==> src/rtl/ack_retransmit_buffer.sv <==
// Tracks first-transmission flits awaiting ACK; frees them on ACK, otherwise offers them for
// retransmission after a timeout and drops them once the retry budget is spent.
module ack_retransmit_buffer #(
  parameter int unsigned FLIT_W    = 128,
  parameter int unsigned TAG_W     = 8,
  parameter int unsigned TAG_LSB   = 0,
  parameter int unsigned DEPTH     = 4,
  parameter int unsigned TIMEOUT   = 1024,
  parameter int unsigned MAX_RETRY = 3
) (
  input  logic              nocclk,
  input  logic              rst,
  input  logic [FLIT_W-1:0] tx_flit,
  input  logic              tx_valid,
  input  logic              tx_ready,
  input  logic              tx_need_ack,
  input  logic [FLIT_W-1:0] ack_flit,
  input  logic              ack_valid,
  output logic [FLIT_W-1:0] retx_flit,
  output logic              retx_valid,
  input  logic              retx_ready,
  output logic              full,
  output logic              overflow,
  output logic              drop_valid,
  output logic [TAG_W-1:0]  drop_tag
);

  localparam int unsigned TimerW = (TIMEOUT > 1) ? $clog2(TIMEOUT) : 1;
  localparam int unsigned RetryW = (MAX_RETRY > 0) ? $clog2(MAX_RETRY + 1) : 1;
  localparam int unsigned IdxW   = $clog2(DEPTH);
  localparam logic [TimerW-1:0] TimerMax = TimerW'(TIMEOUT - 1);
  localparam logic [RetryW-1:0] RetryMax = RetryW'(MAX_RETRY);

  typedef enum logic [0:0] {StIdle, StOffer} state_e;

  logic [DEPTH-1:0]  valid_q, valid_d, pending_q, pending_d, in_flight_q, in_flight_d;
  logic [FLIT_W-1:0] flit_q [DEPTH];
  logic [FLIT_W-1:0] flit_d [DEPTH];
  logic [TimerW-1:0] timer_q [DEPTH];
  logic [TimerW-1:0] timer_d [DEPTH];
  logic [RetryW-1:0] retry_q [DEPTH];
  logic [RetryW-1:0] retry_d [DEPTH];

  state_e            state_q, state_d;
  logic [IdxW-1:0]   src_q, src_d;
  logic [FLIT_W-1:0] retx_flit_q, retx_flit_d;
  logic              retx_valid_q, retx_valid_d;
  logic              full_q, full_d;
  logic              overflow_q, overflow_d;
  logic              drop_valid_q, drop_valid_d;
  logic [TAG_W-1:0]  drop_tag_q, drop_tag_d;

  logic            cap_found, ack_found, pend_found, drop_found;
  logic [IdxW-1:0] cap_idx, ack_idx, pend_idx, drop_idx;
  logic [TAG_W-1:0] ack_tag;
  logic            capture, ack_hit;
  logic            unused_ack_bits;

  function automatic logic [TAG_W-1:0] tag_of(input logic [FLIT_W-1:0] f);
    return f[TAG_LSB +: TAG_W];
  endfunction

  assign ack_tag         = tag_of(ack_flit);
  assign unused_ack_bits = ^ack_flit;
  assign capture         = tx_valid && tx_ready && tx_need_ack;
  assign ack_hit         = ack_valid && ack_found;

  // All searches look at pre-edge state, so a slot freed this cycle is not reusable until next.
  always_comb begin
    cap_found  = 1'b0;
    cap_idx    = '0;
    ack_found  = 1'b0;
    ack_idx    = '0;
    pend_found = 1'b0;
    pend_idx   = '0;
    drop_found = 1'b0;
    drop_idx   = '0;
    for (int i = 0; i < int'(DEPTH); i++) begin
      if (!cap_found && !valid_q[i]) begin
        cap_found = 1'b1;
        cap_idx   = IdxW'(i);
      end
      if (!ack_found && valid_q[i] && (tag_of(flit_q[i]) == ack_tag)) begin
        ack_found = 1'b1;
        ack_idx   = IdxW'(i);
      end
      if (!pend_found && valid_q[i] && pending_q[i]) begin
        pend_found = 1'b1;
        pend_idx   = IdxW'(i);
      end
      if (!drop_found && valid_q[i] && !pending_q[i] && !in_flight_q[i] &&
          (timer_q[i] == TimerMax) && (retry_q[i] == RetryMax)) begin
        drop_found = 1'b1;
        drop_idx   = IdxW'(i);
      end
    end
  end

  always_comb begin
    valid_d      = valid_q;
    pending_d    = pending_q;
    in_flight_d  = in_flight_q;
    flit_d       = flit_q;
    timer_d      = timer_q;
    retry_d      = retry_q;
    state_d      = state_q;
    src_d        = src_q;
    retx_flit_d  = retx_flit_q;
    retx_valid_d = retx_valid_q;
    overflow_d   = 1'b0;
    drop_valid_d = 1'b0;
    drop_tag_d   = drop_tag_q;

    // Timers saturate at TIMEOUT-1; an exhausted entry waits there until the drop logic takes it.
    for (int i = 0; i < int'(DEPTH); i++) begin
      if (valid_q[i] && !pending_q[i] && !in_flight_q[i]) begin
        if (timer_q[i] != TimerMax) begin
          timer_d[i] = timer_q[i] + 1'b1;
        end else if (retry_q[i] < RetryMax) begin
          pending_d[i] = 1'b1;
        end
      end
    end

    if (drop_found && !(ack_hit && (ack_idx == drop_idx))) begin
      valid_d[drop_idx] = 1'b0;
      drop_valid_d      = 1'b1;
      drop_tag_d        = tag_of(flit_q[drop_idx]);
    end

    unique case (state_q)
      StIdle: begin
        if (pend_found) begin
          retx_flit_d           = flit_q[pend_idx];
          retx_valid_d          = 1'b1;
          pending_d[pend_idx]   = 1'b0;
          in_flight_d[pend_idx] = 1'b1;
          retry_d[pend_idx]     = retry_q[pend_idx] + 1'b1;
          src_d                 = pend_idx;
          state_d               = StOffer;
        end
      end
      StOffer: begin
        if (retx_ready) begin
          retx_valid_d = 1'b0;
          state_d      = StIdle;
          // in_flight is cleared on any free, so a freed or reused slot is left alone here.
          if (in_flight_q[src_q]) begin
            in_flight_d[src_q] = 1'b0;
            timer_d[src_q]     = '0;
          end
        end
      end
      default: state_d = StIdle;
    endcase

    if (ack_hit) begin
      valid_d[ack_idx]     = 1'b0;
      pending_d[ack_idx]   = 1'b0;
      in_flight_d[ack_idx] = 1'b0;
    end

    if (capture) begin
      if (cap_found) begin
        valid_d[cap_idx]     = 1'b1;
        pending_d[cap_idx]   = 1'b0;
        in_flight_d[cap_idx] = 1'b0;
        flit_d[cap_idx]      = tx_flit;
        timer_d[cap_idx]     = '0;
        retry_d[cap_idx]     = '0;
      end else begin
        overflow_d = 1'b1;
      end
    end

    full_d = &valid_d;
  end

  always_ff @(posedge nocclk) begin
    if (rst) begin
      valid_q      <= '0;
      pending_q    <= '0;
      in_flight_q  <= '0;
      flit_q       <= '{default: '0};
      timer_q      <= '{default: '0};
      retry_q      <= '{default: '0};
      state_q      <= StIdle;
      src_q        <= '0;
      retx_flit_q  <= '0;
      retx_valid_q <= 1'b0;
      full_q       <= 1'b0;
      overflow_q   <= 1'b0;
      drop_valid_q <= 1'b0;
      drop_tag_q   <= '0;
    end else begin
      valid_q      <= valid_d;
      pending_q    <= pending_d;
      in_flight_q  <= in_flight_d;
      flit_q       <= flit_d;
      timer_q      <= timer_d;
      retry_q      <= retry_d;
      state_q      <= state_d;
      src_q        <= src_d;
      retx_flit_q  <= retx_flit_d;
      retx_valid_q <= retx_valid_d;
      full_q       <= full_d;
      overflow_q   <= overflow_d;
      drop_valid_q <= drop_valid_d;
      drop_tag_q   <= drop_tag_d;
    end
  end

  assign retx_flit  = retx_flit_q;
  assign retx_valid = retx_valid_q;
  assign full       = full_q;
  assign overflow   = overflow_q;
  assign drop_valid = drop_valid_q;
  assign drop_tag   = drop_tag_q;

endmodule

==> config.mk <==
export PLATFORM = ihp-sg13g2
export DESIGN_NAME = ack_retransmit_buffer
export DESIGN_NICKNAME = d
export VERILOG_FILES = /design/src/rtl/ack_retransmit_buffer.sv
export SDC_FILE = /design/constraint.sdc
export NUM_CORES = 2
export LEC_CHECK = 0
export BUFFER_PORTS_ARGS = -buffer_cell sg13g2_buf_4
export CORE_MARGIN = 24
export CORE_UTILIZATION = 35
export CTS_CLUSTER_SIZE = 8
export DETAILED_ROUTE_END_ITERATION = 8
export PLACE_DENSITY = 0.65
export SLEW_MARGIN = 20
export SYNTH_ARGS = -nofsm -noshare
export SYNTH_HDL_FRONTEND = slang
export SYNTH_SLANG_ARGS = --single-unit
==> constraint.sdc <==
create_clock -name nocclk -period 2.65 [get_ports nocclk]
set_input_delay 0.795 -clock nocclk [delete_from_list [all_inputs] [get_ports nocclk]]
set_output_delay 0.795 -clock nocclk [all_outputs]
set_load 0.01 [all_outputs]
==> results_dict.tcl <==
set metrics [dict create \
    outcome "finished with violations" \
    violations "fanout limit" \
    cts_buffer_depth 3 \
    setup_slack_ns 0.221 \
    antenna_found_initial 1 \
    synth_compound_area_share_pct 13.9 \
    min_path_type "reg -> reg" \
    cts-root-buf "buf_16" \
    final_cell_mix "nand2_1, dfrbpq_1, tiehi" \
    taps 0 \
    clockPowerShare_pct 38.3 \
    post-route-period-util_pct 91.7 \
    synth-seq-cells 715 \
    metal2_length_mm 79.7 \
    ys_top_cells_by_area "dfrbpq_1, nand2_1, a21oi_1" \
    crit_type "in -> reg" \
    synthCells 3871 \
    num-nets-final 5367 \
    rr_worst_depth 11 \
    grt_pass1_vias 30114 \
    p_switching_w 0.00375 \
    startpoint "tx_need_ack" \
    holdPathStages 2 \
    grt-ovfl-total 0 \
    synthMuxAreaShare_pct 4.12 \
    wl_metal3_mm 65.0 \
    yosys.area_share.xor_xnor_pct 1.11 \
    wl_per_cell_microns 29.0 \
    insertedDiodeCount 0 \
    maxSlewViolCount 0 \
    io_pins 403 \
    final_common_cell "nand2_1" \
    ant_nets 0 \
    fin_tns_setup_ns 0 \
    drive_above_1_share_pct 10.7 \
    critPathMaxFanout 8 \
    p_leak_nw 6570 \
    hold_start "timer_q[34]$_SDFF_PP0_" \
    ys_warn_count 1 \
    vias 29402 \
    cp.arrival_ns 2.63 \
    whs_endpoint "timer_q[34]$_SDFF_PP0_" \
    switching_share_pct 15.1 \
    dieWidth_microns 472 \
    r2r_end "retx_flit[45]$_SDFFE_PP0P_" \
    period_needed_ns 2.43 \
    cts.sinks 715 \
    clkLatencyLatePin_ns 0.39 \
    yosysTopAreaCell "dfrbpq_1" \
    clkSlewWorstSetupHoldPaths_ns 0.02 \
    end_kind "flip-flop" \
    cp.required_ns 2.85 \
    core_sq_um 178000 \
    die-area_sq_um 223000 \
    drt-vias-per-instance 5.75 \
    drc 0 \
    fp-row-count 111 \
    nFillCells 10691 \
    dr.pass1.iters 5 \
    dp_hpwl_mm 116 \
    power.internal_w 0.0212 \
    cts_made_buffers 107 \
    routed_wl_mm 148 \
    cap_violations 0 \
    cts_tree "done" \
    ys_seq_area_share_pct 55.6 \
    hold_viol_final 0 \
    ir_drop_mv 15.0 \
    grt_pass1_wl_mm 223 \
    grt_max_degree 17 \
    synthesis.area_per_instance_sq_um 16.3 \
    postCtsSetupBuffers 0 \
    die_h_microns 472 \
    place_ws_ns -0.167 \
    netlist_area_sq_um 63100 \
    setup_viol 0 \
    synth.top_cell.area_share_pct 55.6 \
    ctsResizeCount 0 \
    dp.cells 4995 \
    grt_usage_pct 8.51 \
    yosys.area_share.simple_pct 20.1 \
    finClkSkew_ns 0.0584 \
    port_buffers 282 \
    combPwrFrac_pct 2.6 \
    place_congestion 0.516 \
    start_util_pct 35.4 \
    holdBufCountCts 0 \
    rrSetupSlack_ns 0.38 \
    relSlewSlack_pct 78.3 \
    power.share.sequential_pct 59.2 \
    tightest_slew_ns 0.544 \
    rsz0062_at_grt "no" \
    wl_metal4_mm 3.41 \
    start_kind "input port" \
    drv_fanout 1 \
    synth_cell_type_count 35 \
    fin_cells 5109 \
    fmax_mhz 412 \
    p_per_area_nw_per_um2 315 \
    reg2reg_from "valid_q[0]$_SDFF_PP0_" \
    syn2layout_area_growth_pct 25.6 \
    drt_iter0_markers 1523 \
    h-tree-depth 4 \
    synth_comb_area_leader "simple AND/OR/NAND/NOR gates" \
]
==> registers in the layout, summed over array words and instances (netlist names) <==
register,flops
overflow,1
full,1
valid_q,4
drop_tag,8
in_flight_q,4
retx_valid,1
flit_q,512
pending_q,4
retx_flit,128
src_q,2
retry_q,8
state_q,1
timer_q,40
drop_valid,1
==> area by class of cell <==
| type | instances | area (sq um) | share of cell area (%) |
|---|---|---|---|
| Clock buffer | 114 | 5170 | 6.53 |
| Inverter | 42 | 230 | 0.291 |
| Multi-Input combinational cell | 2721 | 24700 | 31.3 |
| Sequential cell | 715 | 35000 | 44.2 |
| Tie cell | 715 | 5190 | 6.55 |
| Timing Repair Buffer | 802 | 8810 | 11.1 |
==> synthesized netlist by cell type <==
library cell,number
a21oi_1,682
nand4_1,19
and2_2,1
buf_2,33
nand2b_1,11
nand2_1,1068
mux2_1,143
a21o_1,12
inv_1,41
nor3_1,156
xor2_1,28
dfrbpq_1,715
a22oi_1,12
or3_1,1
a221oi_1,144
nor3_2,3
and4_1,8
buf_1,345
buf_8,4
nor2_2,1
and2_1,18
nand3_1,23
nand3b_1,1
inv_2,1
buf_4,10
tiehi,1
and3_1,4
nand2_2,1
nor4_1,5
o21ai_1,24
nor2b_1,15
xnor2_1,20
nor4_2,2
or2_1,4
nor2_1,315
==> worst max-delay path, stage by stage <==
cell and delay, ns:
buf_4 0.06, nand3_1 0.21, nor2_1 0.19, nand3_1 0.20, nor2_1 0.17, buf_1 0.14
buf_8 0.12, buf_8 0.09, buf_1 0.21, buf_1 0.24, nand2_1 0.11, a21oi_1 0.08
==> metal layers <==
metal	share of wire [%]	vias up	GRT usage (%)
Metal2	54	13529	21.2
Metal3	44	515	13.5
Metal5	0.0020	-	0
Metal1	-	15356	-
Metal4	2.3	2	0.0742
==> cell families after synthesis <==
family                 after synthesis
AO/OA/AOI/OAI                      874
other                                1
XOR/XNOR                            48
AND/OR/NAND/NOR                   1656
flip-flops                         715
multiplexers                       143
buffers and inverters              434
==> through the flow <==
stage	total power, W	utilization [%]	area, sq um	hold WS, ns
finish	0.0249	44.5	79200	0.290
global route	0.0255	44.5	79200	0.232
CTS	0.0250	44.5	79200	0.294
detailed placement	0.0155	41.6	74000	0.288
global placement	0.0155	41.6	74000	0.283
floorplan	0.0152	-	68200	0.263
==> power by group through the flow <==
| stage | clock network, W | logic, W | registers (W) |
|---|---|---|---|
| 2_1_floorplan | 0 | 0.000324 | 0.0149 |
| 3_3_place_gp | 0 | 0.000625 | 0.0149 |
| 3_5_place_dp | 0 | 0.000629 | 0.0149 |
| 4_1_cts | 0.00963 | 0.000631 | 0.0147 |
| 5_1_grt | 0.0101 | 0.000724 | 0.0147 |
| 6_report | 0.00954 | 0.000644 | 0.0148 |
==> worst max path at each step <==
stage | depth (start not counted) | slack [ns] | to
after floorplan | 11 | 0.44 | full$_SDFF_PP0_
after global placement | 9 | 0.21 | drop_tag[0]$_SDFFE_PP0P_
after detailed placement | 12 | -0.17 | flit_q[37]$_SDFFE_PP0P_
after CTS | 12 | 0.26 | flit_q[37]$_SDFFE_PP0P_
after global routing | 11 | 0.04 | retx_flit[26]$_SDFFE_PP0P_
final | 12 | 0.22 | flit_q[37]$_SDFFE_PP0P_
(Power assumes the default switching activity.)
